The PDK used here is IHP SG13G2 with a modified .lib file: the timing, capacitance and power values were changed, while the .lef, .gds and wire RC files are unchanged. All results below are for the modified .lib, and differ from what the original PDK gives.

### src/rtl/mem_port_arbiter_pkg.sv
// Shared definitions for the instruction/data RAM port arbiter:
// op_code constants, FSM state encoding and requester-select encoding.
package mem_port_arbiter_pkg;

    localparam logic [3:0] OP_ADR = 4'b1100;
    localparam logic [3:0] OP_LDR = 4'b1101;
    localparam logic [3:0] OP_STR = 4'b1110;

    typedef enum logic [1:0] {
        ST_IDLE   = 2'd0,
        ST_ACCESS = 2'd1,
        ST_WAIT   = 2'd2
    } state_t;

    typedef enum logic {
        SEL_IF = 1'b0,
        SEL_D  = 1'b1
    } sel_t;

    // Only loads and stores touch the RAM; everything else is answered with an error.
    function automatic logic op_supported(input logic [3:0] op);
        return (op == OP_LDR) || (op == OP_STR);
    endfunction

endpackage

### src/rtl/mem_arb_pick.sv
// Combinational winner selection between the fetch and data requesters.
// A requester whose ack is currently high is not eligible, so a request
// still held during its own ack cycle is not serviced twice.
// Optional macro MEM_ARB_RR_EN: round-robin on ties using the last-grant
// pointer; otherwise data always beats fetch on a tie.
module mem_arb_pick
    import mem_port_arbiter_pkg::*;
(
    input  logic if_req,
    input  logic if_ack,
    input  logic d_req,
    input  logic d_ack,
`ifdef MEM_ARB_RR_EN
    input  sel_t last_sel,
`endif
    output logic grant_valid,
    output sel_t grant_sel
);

    logic if_elig;
    logic d_elig;

    assign if_elig = if_req & ~if_ack;
    assign d_elig  = d_req & ~d_ack;

    // Pick a winner among the eligible requesters.
    always_comb begin
        grant_valid = if_elig | d_elig;
        grant_sel   = SEL_IF;
        if (if_elig && d_elig) begin
`ifdef MEM_ARB_RR_EN
            grant_sel = (last_sel == SEL_D) ? SEL_IF : SEL_D;
`else
            grant_sel = SEL_D;
`endif
        end else if (d_elig) begin
            grant_sel = SEL_D;
        end
    end

endmodule

### src/rtl/mem_port_arbiter.sv
// Arbitrates a single-port synchronous RAM between the instruction-fetch
// port and the LDR/STR data port. Each access takes IDLE -> ACCESS -> WAIT,
// with the ack (and read data) registered on the edge leaving WAIT.
// Optional macro MEM_ARB_RR_EN: round-robin tie-breaking instead of
// fixed data-over-fetch priority.
module mem_port_arbiter
    import mem_port_arbiter_pkg::*;
#(
    parameter int ADDR_W = 32,
    parameter int DATA_W = 32
) (
    input  logic              Clk,
    input  logic              Reset,
    input  logic              if_req,
    input  logic [ADDR_W-1:0] if_addr,
    output logic [DATA_W-1:0] if_rdata,
    output logic              if_ack,
    input  logic              d_req,
    input  logic [3:0]        d_op,
    input  logic [ADDR_W-1:0] d_addr,
    input  logic [DATA_W-1:0] d_wdata,
    output logic [DATA_W-1:0] d_rdata,
    output logic              d_ack,
    output logic              d_err,
    output logic [ADDR_W-1:0] address_out,
    output logic [DATA_W-1:0] RAM_in,
    input  logic [DATA_W-1:0] RAM_out,
    output logic              RW,
    output logic              RAM_en,
    output logic              busy
);

    state_t            state_reg, state_next;
    sel_t              sel_reg, sel_next;
    logic              read_reg, read_next;
    logic              err_reg, err_next;
    logic [ADDR_W-1:0] address_reg, address_next;
    logic [DATA_W-1:0] ram_in_reg, ram_in_next;
    logic              rw_reg, rw_next;
    logic              ram_en_reg, ram_en_next;
    logic              busy_reg, busy_next;
    logic [DATA_W-1:0] if_rdata_reg, if_rdata_next;
    logic [DATA_W-1:0] d_rdata_reg, d_rdata_next;
    logic              if_ack_reg, if_ack_next;
    logic              d_ack_reg, d_ack_next;
    logic              d_err_reg, d_err_next;

    logic              grant_valid;
    sel_t              grant_sel;

`ifdef MEM_ARB_RR_EN
    sel_t              last_sel_reg, last_sel_next;
`endif

    mem_arb_pick u_pick (
        .if_req      (if_req),
        .if_ack      (if_ack_reg),
        .d_req       (d_req),
        .d_ack       (d_ack_reg),
`ifdef MEM_ARB_RR_EN
        .last_sel    (last_sel_reg),
`endif
        .grant_valid (grant_valid),
        .grant_sel   (grant_sel)
    );

    // Next-state and next-output logic; strobes default low, RW defaults to read.
    always_comb begin
        state_next    = state_reg;
        sel_next      = sel_reg;
        read_next     = read_reg;
        err_next      = err_reg;
        address_next  = address_reg;
        ram_in_next   = ram_in_reg;
        rw_next       = 1'b1;
        ram_en_next   = 1'b0;
        if_rdata_next = if_rdata_reg;
        d_rdata_next  = d_rdata_reg;
        if_ack_next   = 1'b0;
        d_ack_next    = 1'b0;
        d_err_next    = 1'b0;
`ifdef MEM_ARB_RR_EN
        last_sel_next = last_sel_reg;
`endif
        unique case (state_reg)
            ST_IDLE: begin
                if (grant_valid) begin
                    state_next = ST_ACCESS;
                    sel_next   = grant_sel;
`ifdef MEM_ARB_RR_EN
                    last_sel_next = grant_sel;
`endif
                    if (grant_sel == SEL_D) begin
                        err_next  = ~op_supported(d_op);
                        read_next = (d_op == OP_LDR);
                        if (op_supported(d_op)) begin
                            // The RAM strobe, address and direction are set up on
                            // the grant edge so they are valid throughout ACCESS.
                            ram_en_next  = 1'b1;
                            address_next = d_addr;
                            rw_next      = (d_op != OP_STR);
                            if (d_op == OP_STR) begin
                                ram_in_next = d_wdata;
                            end
                        end
                    end else begin
                        err_next     = 1'b0;
                        read_next    = 1'b1;
                        ram_en_next  = 1'b1;
                        address_next = if_addr;
                    end
                end
            end
            ST_ACCESS: begin
                state_next = ST_WAIT;
            end
            ST_WAIT: begin
                // RAM_out carries the read word during this cycle.
                state_next = ST_IDLE;
                if (sel_reg == SEL_IF) begin
                    if_ack_next   = 1'b1;
                    if_rdata_next = RAM_out;
                end else begin
                    d_ack_next = 1'b1;
                    d_err_next = err_reg;
                    if (read_reg) begin
                        d_rdata_next = RAM_out;
                    end
                end
            end
            default: begin
                state_next = ST_IDLE;
            end
        endcase
        busy_next = (state_next != ST_IDLE);
    end

    // State and registered outputs; reset abandons any access in flight.
    always_ff @(posedge Clk) begin
        if (Reset) begin
            state_reg    <= ST_IDLE;
            sel_reg      <= SEL_IF;
            read_reg     <= 1'b0;
            err_reg      <= 1'b0;
            address_reg  <= '0;
            ram_in_reg   <= '0;
            rw_reg       <= 1'b1;
            ram_en_reg   <= 1'b0;
            busy_reg     <= 1'b0;
            if_rdata_reg <= '0;
            d_rdata_reg  <= '0;
            if_ack_reg   <= 1'b0;
            d_ack_reg    <= 1'b0;
            d_err_reg    <= 1'b0;
`ifdef MEM_ARB_RR_EN
            last_sel_reg <= SEL_IF;
`endif
        end else begin
            state_reg    <= state_next;
            sel_reg      <= sel_next;
            read_reg     <= read_next;
            err_reg      <= err_next;
            address_reg  <= address_next;
            ram_in_reg   <= ram_in_next;
            rw_reg       <= rw_next;
            ram_en_reg   <= ram_en_next;
            busy_reg     <= busy_next;
            if_rdata_reg <= if_rdata_next;
            d_rdata_reg  <= d_rdata_next;
            if_ack_reg   <= if_ack_next;
            d_ack_reg    <= d_ack_next;
            d_err_reg    <= d_err_next;
`ifdef MEM_ARB_RR_EN
            last_sel_reg <= last_sel_next;
`endif
        end
    end

    assign if_rdata    = if_rdata_reg;
    assign if_ack      = if_ack_reg;
    assign d_rdata     = d_rdata_reg;
    assign d_ack       = d_ack_reg;
    assign d_err       = d_err_reg;
    assign address_out = address_reg;
    assign RAM_in      = ram_in_reg;
    assign RW          = rw_reg;
    assign RAM_en      = ram_en_reg;
    assign busy        = busy_reg;

endmodule

### config.mk
export PLATFORM = ihp-sg13g2
export DESIGN_NAME = mem_port_arbiter
export DESIGN_NICKNAME = d
export VERILOG_FILES = /design/src/rtl/mem_port_arbiter_pkg.sv /design/src/rtl/mem_arb_pick.sv /design/src/rtl/mem_port_arbiter.sv
export SDC_FILE = /design/constraint.sdc
export NUM_CORES = 1
export LEC_CHECK = 0
export BUFFER_PORTS_ARGS = -buffer_cell sg13g2_buf_4
export CORE_UTILIZATION = 40
export CTS_CLUSTER_DIAMETER = 200
export CTS_CLUSTER_SIZE = 7
export DETAILED_ROUTE_END_ITERATION = 16
export GPL_TIMING_DRIVEN = 0
export HOLD_SLACK_MARGIN = 0.03
export LIB_FILES = /design/modified/sg13g2_stdcell_typ_1p20V_25C.lib
export MAX_ROUTING_LAYER = Metal4
export PLACE_DENSITY = 0.67
export SLEW_MARGIN = 10
export SYNTH_ARGS = -nofsm -noshare
export SYNTH_HDL_FRONTEND = slang
export SYNTH_SLANG_ARGS = --single-unit
### constraint.sdc
create_clock -name Clk -period 1.6 [get_ports Clk]
set_clock_uncertainty 0.2 [all_clocks]
set_input_delay 0.32 -clock Clk [delete_from_list [all_inputs] [get_ports Clk]]
set_output_delay 0.32 -clock Clk [all_outputs]
set_load 0.02 [all_outputs]
### ihp-sg13g2_excerpts/config.mk
# From ihp-sg13g2/config.mk (excerpt)
# A value set with ?= is a default, which the design's own settings replace.
export DONT_USE_CELLS += \
sg13g2_lgcp_1 \
sg13g2_sighold \
sg13g2_slgcp_1 \
sg13g2_dfrbp_2
export IO_PLACER_V ?= Metal2
export IO_PLACER_H ?= Metal3
export CORE_MARGIN ?= 17.5
export PLACE_DENSITY ?= 0.65
export MIN_ROUTING_LAYER    ?= Metal2
export MAX_ROUTING_LAYER    ?= Metal5
### ihp-sg13g2_excerpts/tech.lef
# From ihp-sg13g2/lef/sg13g2_tech.lef (excerpt)
LAYER Metal2
  TYPE ROUTING ;
  DIRECTION VERTICAL ;
  PITCH 0.48 ;
  WIDTH 0.20 ;
END Metal2
LAYER Metal3
  TYPE ROUTING ;
  DIRECTION HORIZONTAL ;
  PITCH 0.42 ;
  WIDTH 0.20 ;
END Metal3
LAYER Metal4
  TYPE ROUTING ;
  DIRECTION VERTICAL ;
  PITCH 0.48 ;
  WIDTH 0.20 ;
END Metal4
LAYER Metal5
  TYPE ROUTING ;
  DIRECTION HORIZONTAL ;
  PITCH 0.42 ;
  WIDTH 0.20 ;
END Metal5
# From ihp-sg13g2/lef/sg13g2_stdcell.lef (excerpt)
SITE CoreSite
  CLASS CORE ;
  SIZE 0.48 BY 3.78 ;
END CoreSite
### ihp-sg13g2_excerpts/setRC.tcl
# From ihp-sg13g2/setRC.tcl (excerpt)
# Resistance in kohm and capacitance in pF, per um of wire. Final timing uses extracted values instead.
set_layer_rc -layer Metal2 -resistance 2.53519E-03 -capacitance 1.69121E-04
set_layer_rc -layer Metal3 -resistance 1.54329E-03 -capacitance 1.82832E-04
set_layer_rc -layer Metal4 -resistance 6.31424E-04 -capacitance 1.66454E-04
set_layer_rc -layer Metal5 -resistance 6.84051E-04 -capacitance 8.57431E-05
set_wire_rc -signal -resistance 2.07259E-03 -capacitance 1.73072E-04
set_wire_rc -clock -resistance 2.48603E-03 -capacitance 1.44812E-04
### ihp-sg13g2_excerpts/modified/cells.lib
/* Modified .lib (not the original IHP SG13G2 values) */
/* Excerpt of the modified library that the flow read. Cells: for some kinds of gate, the type with
   the most total area after synthesis of the first run. Some cells of the worst setup path after
   synthesis of the first run are included. Delay tables are given for some arcs of that path, cut
   to the rows and columns near its slews and loads. Of an arc's conditions, only those that set its
   delay on the path are kept. Further tables are examples, with their first few index points only.
   Other cells, attributes and tables are omitted. */
/* /design/modified/sg13g2_stdcell_typ_1p20V_25C.lib (modified) */
library (sg13g2_stdcell_typ_1p20V_25C) {
  delay_model : table_lookup;
  capacitive_load_unit (1,pf);
  leakage_power_unit : "1pW";
  time_unit : "1ns";
  voltage_unit : "1V";
  nom_voltage : 1.2;
  power_lut_template (POWER_7x7ds1) {
    variable_1 : input_transition_time;
    variable_2 : total_output_net_capacitance;
  }
  lu_table_template (TIMING_DELAY_7x7ds1) {
    variable_1 : input_net_transition;
    variable_2 : total_output_net_capacitance;
  }
  power_lut_template (passive_POWER_7x1ds1) {
    variable_1 : input_transition_time;
  }
  cell (sg13g2_a21oi_1) {
    area : 9.072;
    cell_leakage_power : 271.31;
    pin (Y) {
      direction : "output";
      function : "!((A1*A2)+B1)";
      timing () {
        related_pin : "A1";
        timing_sense : negative_unate;
        timing_type : combinational;
        cell_rise (TIMING_DELAY_7x7ds1) {
          index_1 ("0.0186, 0.0966");
          index_2 ("0.001, 0.0234");
          values ( \
            "0.0567613, 0.216231", \
            "0.0879038, 0.255506" \
          );
        }
      }
      internal_power () {
        related_pin : "B1";
        rise_power (POWER_7x7ds1) {
          index_1 ("0.0186, 0.0966, 0.174");
          index_2 ("0.001, 0.0234");
          values ( \
            "0.00231502, 0.00277691", \
            "0.00225366, 0.00252001", \
            "0.00241263, 0.00244099" \
          );
        }
      }
    }
    pin (A1) {
      direction : "input";
      capacitance : 0.00283308;
    }
    pin (A2) {
      direction : "input";
      capacitance : 0.00286652;
    }
    pin (B1) {
      direction : "input";
      capacitance : 0.00270559;
    }
  }
  cell (sg13g2_and2_1) {
    area : 9.072;
    cell_leakage_power : 192.654;
    pin (X) {
      direction : "output";
      function : "(A*B)";
      timing () {
        related_pin : "A";
        timing_sense : positive_unate;
        timing_type : combinational;
        cell_rise (TIMING_DELAY_7x7ds1) {
          index_1 ("0.0186, 0.0966");
          index_2 ("0.001, 0.0234");
          values ( \
            "0.052375, 0.106715", \
            "0.0778049, 0.132914" \
          );
        }
      }
    }
    pin (A) {
      direction : "input";
      capacitance : 0.00266969;
    }
    pin (B) {
      direction : "input";
      capacitance : 0.00266293;
    }
  }
  cell (sg13g2_buf_1) {
    area : 7.2576;
    cell_leakage_power : 134.587;
    pin (X) {
      direction : "output";
      function : "A";
    }
    pin (A) {
      direction : "input";
      capacitance : 0.00160701;
    }
  }
  cell (sg13g2_buf_2) {
    area : 9.072;
    pin (X) {
      direction : "output";
      function : "A";
      timing () {
        related_pin : "A";
        timing_sense : positive_unate;
        timing_type : combinational;
        cell_rise (TIMING_DELAY_7x7ds1) {
          index_1 ("0.0186, 0.0966");
          index_2 ("0.001, 0.0468, 0.078");
          values ( \
            "0.0437333, 0.0984376, 0.132574", \
            "0.0729366, 0.128484, 0.162583" \
          );
        }
      }
    }
    pin (A) {
      direction : "input";
      capacitance : 0.00185967;
    }
  }
  cell (sg13g2_dfrbpq_1) {
    area : 48.9888;
    cell_leakage_power : 975.086;
    pin (Q) {
      direction : "output";
      function : "IQ";
      timing () {
        related_pin : "CLK";
        timing_sense : non_unate;
        timing_type : rising_edge;
        cell_rise (TIMING_DELAY_7x7ds1) {
          index_1 ("0.0186, 0.0966, 0.174");
          index_2 ("0.001, 0.0234, 0.039");
          values ( \
            "0.117234, 0.166167, 0.198654", \
            "0.145412, 0.194776, 0.227351", \
            "0.164664, 0.213938, 0.246503" \
          );
        }
      }
    }
    pin (CLK) {
      direction : "input";
      capacitance : 0.00268659;
      internal_power () {
        rise_power (passive_POWER_7x1ds1) {
          index_1 ("0.0186, 0.0966, 0.174");
          values ( \
            "0.0181168, 0.0174832, 0.0175265" \
          );
        }
      }
    }
    pin (D) {
      direction : "input";
      capacitance : 0.00137703;
    }
    pin (RESET_B) {
      direction : "input";
      capacitance : 0.00493406;
    }
    ff (IQ,IQN) {
      clear : "RESET_B'";
      clocked_on : "CLK";
      next_state : "D";
    }
  }
  cell (sg13g2_inv_1) {
    area : 5.4432;
    cell_leakage_power : 135.457;
    pin (Y) {
      direction : "output";
      function : "!(A)";
      timing () {
        related_pin : "A";
        timing_sense : negative_unate;
        timing_type : combinational;
        cell_rise (TIMING_DELAY_7x7ds1) {
          index_1 ("0.0186, 0.0966, 0.174");
          index_2 ("0.001, 0.0234");
          values ( \
            "0.0265285, 0.109517", \
            "0.0513851, 0.164319", \
            "0.0638025, 0.207729" \
          );
        }
      }
    }
    pin (A) {
      direction : "input";
      capacitance : 0.00246601;
    }
  }
  cell (sg13g2_mux2_1) {
    area : 18.144;
    cell_leakage_power : 374.435;
    pin (X) {
      direction : "output";
      function : "(!S*A0)+(S*A1)";
      timing () {
        related_pin : "S";
        timing_sense : negative_unate;
        timing_type : combinational;
        when : "(A0 * !A1)";
        cell_fall (TIMING_DELAY_7x7ds1) {
          index_1 ("0.0186, 0.0966");
          index_2 ("0.001, 0.0234, 0.039");
          values ( \
            "0.15524, 0.229246, 0.269708", \
            "0.192631, 0.266557, 0.307156" \
          );
        }
      }
    }
    pin (A0) {
      direction : "input";
      capacitance : 0.00272494;
    }
    pin (A1) {
      direction : "input";
      capacitance : 0.00282692;
    }
    pin (S) {
      direction : "input";
      capacitance : 0.0049493;
    }
  }
  cell (sg13g2_nand2_1) {
    area : 7.2576;
    cell_leakage_power : 181.178;
    pin (Y) {
      direction : "output";
      function : "!(A*B)";
      timing () {
        related_pin : "A";
        timing_sense : negative_unate;
        timing_type : combinational;
        cell_rise (TIMING_DELAY_7x7ds1) {
          index_1 ("0.0186, 0.0966");
          index_2 ("0.001, 0.0234, 0.039");
          values ( \
            "0.0190831, 0.0729627, 0.109281", \
            "0.0367127, 0.108791, 0.146404" \
          );
        }
      }
      internal_power () {
        related_pin : "B";
        rise_power (POWER_7x7ds1) {
          index_1 ("0.0186, 0.0966, 0.174");
          index_2 ("0.001, 0.0234");
          values ( \
            "0.00197569, 0.00212513", \
            "0.00182118, 0.00198725", \
            "0.00193902, 0.00192479" \
          );
        }
      }
    }
    pin (A) {
      direction : "input";
      capacitance : 0.00227988;
    }
    pin (B) {
      direction : "input";
      capacitance : 0.00235271;
    }
  }
  cell (sg13g2_nor2b_1) {
    area : 9.072;
    pin (Y) {
      direction : "output";
      function : "!(A+!B_N)";
      timing () {
        related_pin : "B_N";
        timing_sense : positive_unate;
        timing_type : combinational;
        cell_rise (TIMING_DELAY_7x7ds1) {
          index_1 ("0.0186, 0.0966");
          index_2 ("0.001, 0.0234");
          values ( \
            "0.0647015, 0.182879", \
            "0.0948861, 0.213287" \
          );
        }
      }
    }
    pin (A) {
      direction : "input";
      capacitance : 0.00251419;
    }
    pin (B_N) {
      direction : "input";
      capacitance : 0.0019487;
    }
  }
  cell (sg13g2_nor3_1) {
    area : 9.072;
    pin (Y) {
      direction : "output";
      function : "!(A+B+C)";
      timing () {
        related_pin : "C";
        timing_sense : negative_unate;
        timing_type : combinational;
        cell_rise (TIMING_DELAY_7x7ds1) {
          index_1 ("0.0186, 0.0966, 0.174");
          index_2 ("0.001, 0.0234, 0.039");
          values ( \
            "0.049473, 0.230313, 0.353265", \
            "0.0719352, 0.256788, 0.380223", \
            "0.0867579, 0.284082, 0.407236" \
          );
        }
      }
    }
    pin (A) {
      direction : "input";
      capacitance : 0.00258944;
    }
    pin (B) {
      direction : "input";
      capacitance : 0.00259914;
    }
    pin (C) {
      direction : "input";
      capacitance : 0.00249293;
    }
  }
  cell (sg13g2_nor3_2) {
    area : 16.3296;
    cell_leakage_power : 239.566;
    pin (Y) {
      direction : "output";
      function : "!(A+B+C)";
      timing () {
        related_pin : "C";
        timing_sense : negative_unate;
        timing_type : combinational;
        cell_fall (TIMING_DELAY_7x7ds1) {
          index_1 ("0.0186, 0.0966");
          index_2 ("0.001, 0.0468, 0.078");
          values ( \
            "0.0197242, 0.0675349, 0.0986508", \
            "0.0390515, 0.109315, 0.142993" \
          );
        }
      }
    }
    pin (A) {
      direction : "input";
      capacitance : 0.00495333;
    }
    pin (B) {
      direction : "input";
      capacitance : 0.00494655;
    }
    pin (C) {
      direction : "input";
      capacitance : 0.00479179;
    }
  }
  cell (sg13g2_o21ai_1) {
    area : 9.072;
    cell_leakage_power : 188.694;
    pin (Y) {
      direction : "output";
      function : "!((A1+A2)*B1)";
      timing () {
        related_pin : "A1";
        timing_sense : negative_unate;
        timing_type : combinational;
        cell_rise (TIMING_DELAY_7x7ds1) {
          index_1 ("0.0186, 0.0966");
          index_2 ("0.001, 0.0234, 0.039");
          values ( \
            "0.0487943, 0.163248, 0.241618", \
            "0.0696043, 0.186903, 0.265481" \
          );
        }
      }
    }
    pin (A1) {
      direction : "input";
      capacitance : 0.00306811;
    }
    pin (A2) {
      direction : "input";
      capacitance : 0.00303995;
    }
    pin (B1) {
      direction : "input";
      capacitance : 0.00292076;
    }
  }
  cell (sg13g2_or2_1) {
    area : 9.072;
    cell_leakage_power : 243.577;
    pin (X) {
      direction : "output";
      function : "(A+B)";
      timing () {
        related_pin : "A";
        timing_sense : positive_unate;
        timing_type : combinational;
        cell_rise (TIMING_DELAY_7x7ds1) {
          index_1 ("0.0186, 0.0966, 0.174");
          index_2 ("0.001, 0.0234");
          values ( \
            "0.0670764, 0.145586", \
            "0.111301, 0.190433", \
            "0.139821, 0.219988" \
          );
        }
      }
    }
    pin (A) {
      direction : "input";
      capacitance : 0.00185156;
    }
    pin (B) {
      direction : "input";
      capacitance : 0.00172284;
    }
  }
  cell (sg13g2_tiehi) {
    area : 7.2576;
    cell_leakage_power : 120.197;
    pin (L_HI) {
      direction : "output";
      function : "1";
    }
  }
  cell (sg13g2_xor2_1) {
    area : 14.5152;
    cell_leakage_power : 452.802;
    pin (X) {
      direction : "output";
      function : "(A^B)";
      timing () {
        related_pin : "A";
        timing_sense : non_unate;
        timing_type : combinational;
        cell_rise (TIMING_DELAY_7x7ds1) {
          index_1 ("0.0186, 0.0966, 0.174");
          index_2 ("0.001, 0.0234, 0.039");
          values ( \
            "0.0416956, 0.135374, 0.199533", \
            "0.0620111, 0.158875, 0.223243", \
            "0.0744435, 0.178657, 0.243565" \
          );
        }
      }
    }
    pin (A) {
      direction : "input";
      capacitance : 0.00407914;
    }
    pin (B) {
      direction : "input";
      capacitance : 0.00364628;
    }
  }
}
Results with the modified .lib:
[Use of the excerpt's cells after synthesis of the first run]
Instances and area
  dfrbpq_1: count 139, total area 6809.4 sq um
  nand2_1: count 196, total area 1422.5 sq um
  a21oi_1: count 103, total area 934.4 sq um
  mux2_1: count 32, total area 580.6 sq um
  nor3_2: count 28, total area 457.2 sq um
  nor3_1: count 39, total area 353.8 sq um
  buf_1: count 31, total area 225.0 sq um
  buf_2: count 20, total area 181.4 sq um
  nor2b_1: count 4, total area 36.3 sq um
  and2_1: count 2, total area 18.1 sq um
  or2_1: count 2, total area 18.1 sq um
  xor2_1: count 1, total area 14.5 sq um
  o21ai_1: count 1, total area 9.1 sq um
  tiehi: count 1, total area 7.3 sq um
  inv_1: count 1, total area 5.4 sq um
  types not in the excerpt (12): count 56, total area 798.3 sq um
  all cells: count 656, total area 11871.6 sq um

[Worst setup path after synthesis of the first run, arc by arc]
No wires, ideal clock.
Start of the path
  path kind: input to register
  arrival at the input port: 0.3200 ns
Arcs
  nor2b_1: pins B_N->Y, transitions rise->rise, input transition 0.0000 ns, load 0.0019 pF, cell delay 0.0622 ns, arrival at the output 0.3822 ns
  buf_2: pins A->X, transitions rise->rise, input transition 0.0391 ns, load 0.0258 pF, cell delay 0.0811 ns, arrival at the output 0.4633 ns
  buf_2: pins A->X, transitions rise->rise, input transition 0.0496 ns, load 0.0500 pF, cell delay 0.1138 ns, arrival at the output 0.5772 ns
  mux2_1: pins S->X, transitions rise->fall, input transition 0.0863 ns, load 0.0024 pF, cell delay 0.1924 ns, arrival at the output 0.7695 ns
  nor3_1: pins C->Y, transitions fall->rise, input transition 0.0372 ns, load 0.0049 pF, cell delay 0.0868 ns, arrival at the output 0.8563 ns
  nor3_2: pins C->Y, transitions rise->fall, input transition 0.0944 ns, load 0.0014 pF, cell delay 0.0391 ns, arrival at the output 0.8954 ns
End of the path
  arrival: 0.8954 ns
  data required time: 1.3063 ns
  path slack: 0.4109 ns

Results with the modified .lib:
==> flow_metrics.tcl, run 1 <==
set metrics [dict create \
    status "complete, but fails checks" \
    violations "max-fanout violations" \
    synth_top_area_share_pct 57.4 \
    drt-metal2-wl_mm 17.8 \
    initial_core_util_pct 40.6 \
    synthMostInstantiatedCell "nand2_1" \
    netlist_instances 656 \
    cts.clk_slew.worst_paths_ns 0.02 \
    synthFlopType "dfrbpq_1" \
    antenna_found_initial 0 \
    setup_viol 0 \
    wl_metal3_mm 14.9 \
    syn_area_per_cell_um2 18.1 \
    cts_sinks 139 \
    whs_ns 0.0365 \
    numCtsBuffers 49 \
    grt_setup_unrepaired "false" \
    reg2reg_slack_ns 0.25 \
    hold_violations 0 \
    synth_warnings 1 \
    p_leak_uw 1.42 \
    synth_area_leaders "dfrbpq_1 (57%), nand2_1 (12%), a21oi_1 (7.9%), mux2_1 (4.9%), nor3_2 (3.9%)" \
    grt_remaining_overflow 0 \
    pwr_density_cell_nw_per_um2 773 \
    max-slew-margin-rel_pct 89.2 \
    grt_pass1_vias 6769 \
    rows 45 \
    cap_violations 0 \
    ys_ff_latch 139 \
    fin_crit_sh_pct 84.5 \
    wirelength_mm 33.1 \
    dp.final_hpwl_mm 25.9 \
    final_cell_area_um2 19800 \
    via_per_inst 5.03 \
    synth_seq_area_share_pct 57.4 \
    first_pass_iters 4 \
    post-route-drc-count 0 \
    diodes 0 \
    rr_startpoint "state_reg[0]$_SDFF_PP0_" \
    cts.htree.levels 5 \
    core_area_um2 29200 \
    nets 1361 \
    hold_end "address_out[12]$_SDFFE_PP0P_" \
    reg2regPathDepth 7 \
    max_freq_ghz 0.739 \
    min_period_ns 1.35 \
    first_iter_violations 279 \
    die_h_um 207 \
    taps 0 \
    hold_depth 2 \
    grt_pass1_wl_mm 49.5 \
    synth_common_cells "nand2_1 (196), dfrbpq_1 (139), a21oi_1 (103)" \
    cts_buffer_depth 3 \
    dpl_cell_area_um2 17100 \
    arrival_ns 1.30 \
    synth_top_area_cell "dfrbpq_1" \
    hold_class "flop to flop" \
    min_from "address_out[12]$_SDFFE_PP0P_" \
    area_delta_synth_final_pct 67.0 \
    ir_drop_mv 9.26 \
    crit_path_end_kind "flop" \
    drv_fanout 1 \
    rr_endpoint "address_out[28]$_SDFFE_PP0P_" \
    vias 6206 \
    wl_per_cell_um 26.8 \
    syn_area_um2 11900 \
    die-area_um2 43000 \
    crit_fanout 8 \
    wl_metal4_um 395 \
    root_buffer "buf_8" \
    cp_data_required_time_ns 1.54 \
    grt_max_degree 17 \
    ys_types 27 \
    die_x_um 207 \
    drive_gt1_share_pct 33.9 \
    finalWeightedCongestion 0.724 \
    antenna_left 0 \
    critPathLaunchType "flop" \
    cts_tree "done" \
    setup_tns_ns 0 \
    io_pins 270 \
    io_buffers 268 \
    clock_latency_ns 0.24 \
    grt.total_usage_pct 14.2 \
    critPathKind "flop to flop" \
    post_cts_resized 0 \
    power_uw 15300 \
    tightestPinTransition_ns 0.270 \
    finalMaxSlewViolations 0 \
]
## cells in the final DEF (no fill, tap or decap), types with 4 or more instances in the layout
cell type | synthesis | routed
nor3_2 | 28 | 28
a21oi_2 | 30 | 30
buf_1 | 31 | 79
buf_8 | 6 | 39
nor3_1 | 39 | 39
nand2_1 | 196 | 196
dlygate4sd3_1 | 0 | 64
dfrbpq_1 | 139 | 139
mux2_1 | 32 | 32
a21oi_1 | 103 | 103
buf_2 | 20 | 20
buf_16 | 0 | 16
buf_4 | 4 | 283
tiehi | 1 | 139
nor2b_1 | 4 | 4
nor2_1 | 5 | 5
## where the power goes
part / switching [µW] / internal [µW]
combinational: 462 / 795
sequential: 47.7 / 8020
clock: 1120 / 4890
## worst max-delay path by stage
stage                            start                           end  slack [ns]
2_1_floorplan                    d_req  address_out[10]$_SDFFE_PP0P_        0.41
3_3_place_gp                     d_req  address_out[13]$_SDFFE_PP0P_        0.21
3_5_place_dp                    if_req  address_out[14]$_SDFFE_PP0P_        0.07
4_1_cts        state_reg[0]$_SDFF_PP0_  address_out[28]$_SDFFE_PP0P_        0.23
5_1_grt        state_reg[0]$_SDFF_PP0_  address_out[26]$_SDFFE_PP0P_        0.14
6_report       state_reg[0]$_SDFF_PP0_  address_out[28]$_SDFFE_PP0P_        0.25
## per-layer routing
| layer | share of wire [%] | GRT usage (%) |
|---|---|---|
| Metal2 | 54 | 25.3 |
| Metal3 | 45 | 16.5 |
| Metal4 | 1.2 | 0.176 |
| Metal5 | 0 | - |
## timing repair
action	in CTS	in global routing
hold buffers	62	2
endpoints found under the hold margin	83	2
setup buffers	0	0
## critical path: stages (launching register included)
cell and delay, ns:
dfrbpq_1 0.14, or2_1 0.13, buf_4 0.06, a21oi_2 0.22, buf_8 0.11, buf_1 0.17, a21oi_2 0.12, nor3_2 0.10
## kinds of logic (layout without fill, tap and decap cells)
kind of cell,Yosys count,after routing,share of synthesized area (%)
XOR/XNOR,1,1,0.122
AO/OA/AOI/OAI,136,136,11.8
multiplexers,32,32,4.89
AND/OR/NAND/NOR,285,285,20.6
flip-flops,139,139,57.4
other,1,139,0.0611
buffers and inverters,62,502,5.15
## area by class of cell
| cell class | instances | area, µm² |
|---|---|---|
| Buffer | 61 | 606 |
| Clock buffer | 60 | 1660 |
| Fill cell | 1388 | 9410 |
| Inverter | 1 | 5.44 |
| Multi-Input combinational cell | 454 | 4440 |
| Sequential cell | 139 | 6810 |
| Tie cell | 139 | 1010 |
| Timing Repair Buffer | 380 | 5280 |
## metrics by stage
step / util, % / cells / setup slack [ns]
final: 67.8 / 1234 / 0.247
after global routing: 67.8 / 1234 / 0.138
after CTS: 67.7 / 1232 / 0.226
after detailed placement: 58.5 / 1110 / 0.0726
after global placement: 57.3 / 1062 / 0.209
after floorplan: - / 794 / 0.411
Power figures use the tool's default switching activity.
==> run 2: changes to the inputs <==
- clock period: 1.6 -> 1.3 ns (I/O delays scaled with it)
Results with the modified .lib:
==> flow_metrics.tcl, run 2 (synthesis gave the netlist of run 1 again) <==
set metrics [dict create \
    status "complete, but fails checks" \
    violations "max-fanout violations" \
    grt_pass1_wl_mm 50.1 \
    arrival_ns 1.16 \
    antenna_found_initial 0 \
    fin_cells 1238 \
    fillCellCount 1389 \
    cpPeakStageDelay_ns 0.23 \
    grt_max_degree 17 \
    setup_tns_ns 0 \
    cts_buffer_depth 3 \
    min_period_ns 1.22 \
    die-area_um2 43000 \
    die_x_um 207 \
    die_h_um 207 \
    cts_sinks 139 \
    wl_metal4_um 535 \
    drv_fanout 1 \
    post-route-drc-count 0 \
    via_per_inst 5.03 \
    ir_drop_mv 11.8 \
    wl_per_cell_um 27.0 \
    p_leak_uw 1.41 \
    grt_setup_unrepaired "false" \
    core_area_um2 29200 \
    io_pins 270 \
    rows 45 \
    crit_fanout 8 \
    cts.htree.levels 5 \
    wirelength_mm 33.4 \
    placedCellCount 1110 \
    grt_remaining_overflow 0 \
    grt.total_usage_pct 14.4 \
    critical_path.slowest_cell "mux2_1" \
    drive_gt1_share_pct 34.2 \
    clock_latency_ns 0.24 \
    layout_commonest_cell "buf_4" \
    first_iter_violations 249 \
    first_pass_iters 4 \
    pwr_density_cell_nw_per_um2 950 \
    max-slew-margin-rel_pct 91.5 \
    cts_tree "done" \
    root_buffer "buf_8" \
    drt-metal2-wl_mm 18.0 \
    critPathLaunchType "flop" \
    path_buf_inv 3 \
    area_delta_synth_final_pct 67.4 \
    final_cell_mix "buf_4 (283), nand2_1 (196), dfrbpq_1 (139), tiehi (139), a21oi_1 (103)" \
    hold_violations 0 \
    hold_class "flop to flop" \
    fin_crit_sh_pct 93.5 \
    seqCellArea_um2 6810 \
    tightestPinTransition_ns 0.212 \
    vias 6224 \
    numCtsBuffers 49 \
    grt_pass1_vias 6840 \
    finalWeightedCongestion 0.724 \
    diodes 0 \
    cp_data_required_time_ns 1.25 \
    whs_ns 0.0365 \
    io_buffers 268 \
    critPathKind "flop to flop" \
    finalMaxSlewViolations 0 \
    taps 0 \
    dpl_cell_area_um2 17100 \
    max_freq_ghz 0.823 \
    nets 1365 \
    path_cells "nor2b_1 > buf_2 > buf_2 > buf_1 > mux2_1 > nor3_1 > nor3_2" \
    setup_viol 0 \
    cts.clk_slew.worst_paths_ns 0.02 \
    final_cell_area_um2 19900 \
    multi_input_area_um2 4440 \
    wl_metal3_mm 14.9 \
    dp.final_hpwl_mm 25.9 \
    cpMostUsedCell "buf_2" \
    crit_path_end_kind "flop" \
    crit_family "buffers and inverters" \
    initial_core_util_pct 40.6 \
    antenna_left 0 \
    cap_violations 0 \
]
==> run 2: power by group <==
part | internal, µW | switching [µW]
Combinational | 992 | 570
Sequential | 9870 | 59.1
Clock | 6010 | 1380
==> run 2: worst register-to-register path, stage delays in order, from the launching register on <==
cell and delay, ns:
dfrbpq_1 0.13, nor2b_1 0.04, buf_2 0.11, buf_2 0.09, buf_1 0.16, mux2_1 0.23
nor3_1 0.12, nor3_2 0.05
==> run 2: layer usage <==
layer / share of wire (%) / GRT usage [%]
Metal2: 54 / 25.8
Metal3: 45 / 16.6
Metal5: 0 / -
Metal4: 1.6 / 0.238
==> run 2: final timing paths <==
| path | from | slack, ns | depth (start not counted) | end |
|---|---|---|---|---|
| hold / removal | address_out[12]$_SDFFE_PP0P_ | 0.04 | 2 | address_out[12]$_SDFFE_PP0P_ |
| setup reg to reg | d_ack$_SDFF_PP0_ | 0.08 | 7 | address_out[19]$_SDFFE_PP0P_ |
| hold reg to reg | address_out[12]$_SDFFE_PP0P_ | 0.04 | 2 | address_out[12]$_SDFFE_PP0P_ |
| setup / recovery | d_ack$_SDFF_PP0_ | 0.08 | 7 | address_out[19]$_SDFFE_PP0P_ |
==> run 2: cell type report <==
cell class                      instances  area share, %
Sequential cell                       139           34.3
Timing Repair Buffer                  384           26.9
Multi-Input combinational cell        454           22.4
Clock buffer                           60           8.37
Tie cell                              139           5.08
Buffer                                 61           3.05
Inverter                                1         0.0274
==> run 2: through the flow <==
| stage | util [%] | total power [µW] | setup slack, ns |
|---|---|---|---|
| floorplan | - | 10600 | 0.171 |
| global placement | 57.3 | 11300 | -0.0306 |
| detailed placement | 58.5 | 11300 | -0.167 |
| CTS | 68.0 | 18900 | 0.0465 |
| global route | 68.0 | 19300 | 0.00579 |
| finish | 68.0 | 18900 | 0.0844 |
==> run 2: what timing repair did <==
item | in CTS | in global routing
endpoints found under the setup margin | 24 | 18
hold buffers | 66 | 0
setup buffers | 2 | 0
endpoints found under the hold margin | 98 | 0
resized for setup | 0 | 4
==> run 3: changes to the inputs <==
- CORE_UTILIZATION: 40 -> 50
- MAX_ROUTING_LAYER: Metal4 -> unset
- PLACE_DENSITY: 0.67 -> 0.81
Results with the modified .lib:
==> flow_metrics.tcl, run 3 (synthesis gave the netlist of run 1 again) <==
set metrics [dict create \
    vias 6690 \
    die_x_um 189 \
    crit_fanout 8 \
    diodes 0 \
    drv_fanout 1 \
    grt.total_usage_pct 13.4 \
    io_pins 270 \
    post-route-drc-count 0 \
    min_period_ns 1.24 \
    finalMaxSlewViolations 0 \
    power_uw 19000 \
    hold_violations 0 \
    violations "max-fanout violations" \
    layout_commonest_cell "buf_4" \
    crit_path_end_kind "flop" \
    dp.final_hpwl_mm 25.7 \
    grt_pass1_wl_mm 53.7 \
    setup_viol 0 \
    wirelength_mm 35.9 \
    hold_class "flop to flop" \
    fin_crit_sh_pct 95.7 \
    critPathKind "flop to flop" \
    grt_pass1_vias 7070 \
    finalWeightedCongestion 0.579 \
    taps 0 \
    antenna_left 0 \
    cts.clk_slew.worst_paths_ns 0.02 \
    area_delta_synth_final_pct 67.6 \
    die-area_um2 35800 \
    antenna_found_initial 0 \
    wl_per_cell_um 28.9 \
    max_freq_ghz 0.804 \
    status "complete, but fails checks" \
    cts_tree "done" \
    core_area_um2 23200 \
    ir_drop_mv 11.3 \
    pwr_density_cell_nw_per_um2 952 \
    fin_ws_ns 0.0555 \
    place_ws_ns -0.170 \
    first_iter_violations 446 \
    placedCellCount 1110 \
    dpl_cell_area_um2 17100 \
    io_buffers 268 \
    cts.htree.levels 5 \
    cts_sinks 139 \
    drive_gt1_share_pct 34.2 \
    max-slew-margin-rel_pct 91.5 \
    grt_max_degree 17 \
    cts_buffer_depth 3 \
    rows 40 \
    grt_remaining_overflow 0 \
    root_buffer "buf_8" \
    numCtsBuffers 49 \
    grt_setup_unrepaired "false" \
    reg2reg_slack_ns 0.06 \
    arrival_ns 1.19 \
    final_cell_area_um2 19900 \
    tightestPinTransition_ns 0.213 \
    die_h_um 189 \
    initial_core_util_pct 51.1 \
    final_cell_mix "buf_4 (283), nand2_1 (196), dfrbpq_1 (139), tiehi (139), a21oi_1 (103)" \
    via_per_inst 5.40 \
    clock_latency_ns 0.24 \
    nets 1367 \
    critPathLaunchType "flop" \
    cap_violations 0 \
    fin_cells 1240 \
    cp_data_required_time_ns 1.24 \
    first_pass_iters 4 \
    p_leak_uw 0.683 \
]
run 3: cell count changes in the layout (fill, tap and decap cells not counted):
cell and delta:
buf_2 +1, dlygate4sd3_1 +1
run 3: path summary, 6_finish.rpt:
path,cells past startpoint,to,from
worst max-delay path,8,address_out[20]$_SDFFE_PP0P_,state_reg[0]$_SDFF_PP0_
worst min-delay path,2,address_out[23]$_SDFFE_PP0P_,address_out[23]$_SDFFE_PP0P_
worst max register to register,8,address_out[20]$_SDFFE_PP0P_,state_reg[0]$_SDFF_PP0_
worst min register to register,2,address_out[23]$_SDFFE_PP0P_,address_out[23]$_SDFFE_PP0P_
run 3: power by group:
part	internal (µW)	total (µW)	switching [µW]
Sequential	9870	9930	62.1
Combinational	996	1590	595
Clock	6020	7430	1410
Total	16900	19000	2070
run 3: critical path: stages, from the launching register on:
cell      delay (ns)
dfrbpq_1        0.15
or2_1           0.13
buf_4           0.06
a21oi_2         0.07
buf_2           0.08
buf_8           0.06
buf_1           0.17
a21oi_2         0.13
nor3_2          0.10
run 3: timing repair:
action	4_1_cts	5_1_grt
setup endpoints to repair	24	14
hold buffers	67	0
endpoints found under the hold margin	99	0
gates resized for setup	0	4
setup buffers	3	0
run 3: per-layer routing:
layer / track usage (%) / wire (µm) / up-vias
Metal1: - / - / 3339
Metal5: 0 / 0 / -
Metal2: 35.3 / 19700 / 3190
Metal3: 19.9 / 15100 / 161
Metal4: 0 / 1050 / 0
run 3: metrics by stage:
| step | hold WS, ns | setup TNS, ns | utilization [%] |
|---|---|---|---|
| global placement | -0.00572 | -0.0963 | 72.2 |
| detailed placement | -0.00473 | -4.72 | 73.7 |
| CTS | 0.0373 | 0 | 85.7 |
| floorplan | -0.0111 | 0 | - |
| finish | 0.0382 | 0 | 85.7 |
| global route | 0.0450 | 0 | 85.7 |
run 3: cell type report:
class                   instances  area (µm²)
inverters                       1        5.44
flip-flops and latches        139        6810
tie cells                     139        1010
fillers                       787        3320
multi-input cells             454        4440
plain buffers                  61         606
clock buffers                  60        1660
repair buffers                386        5370
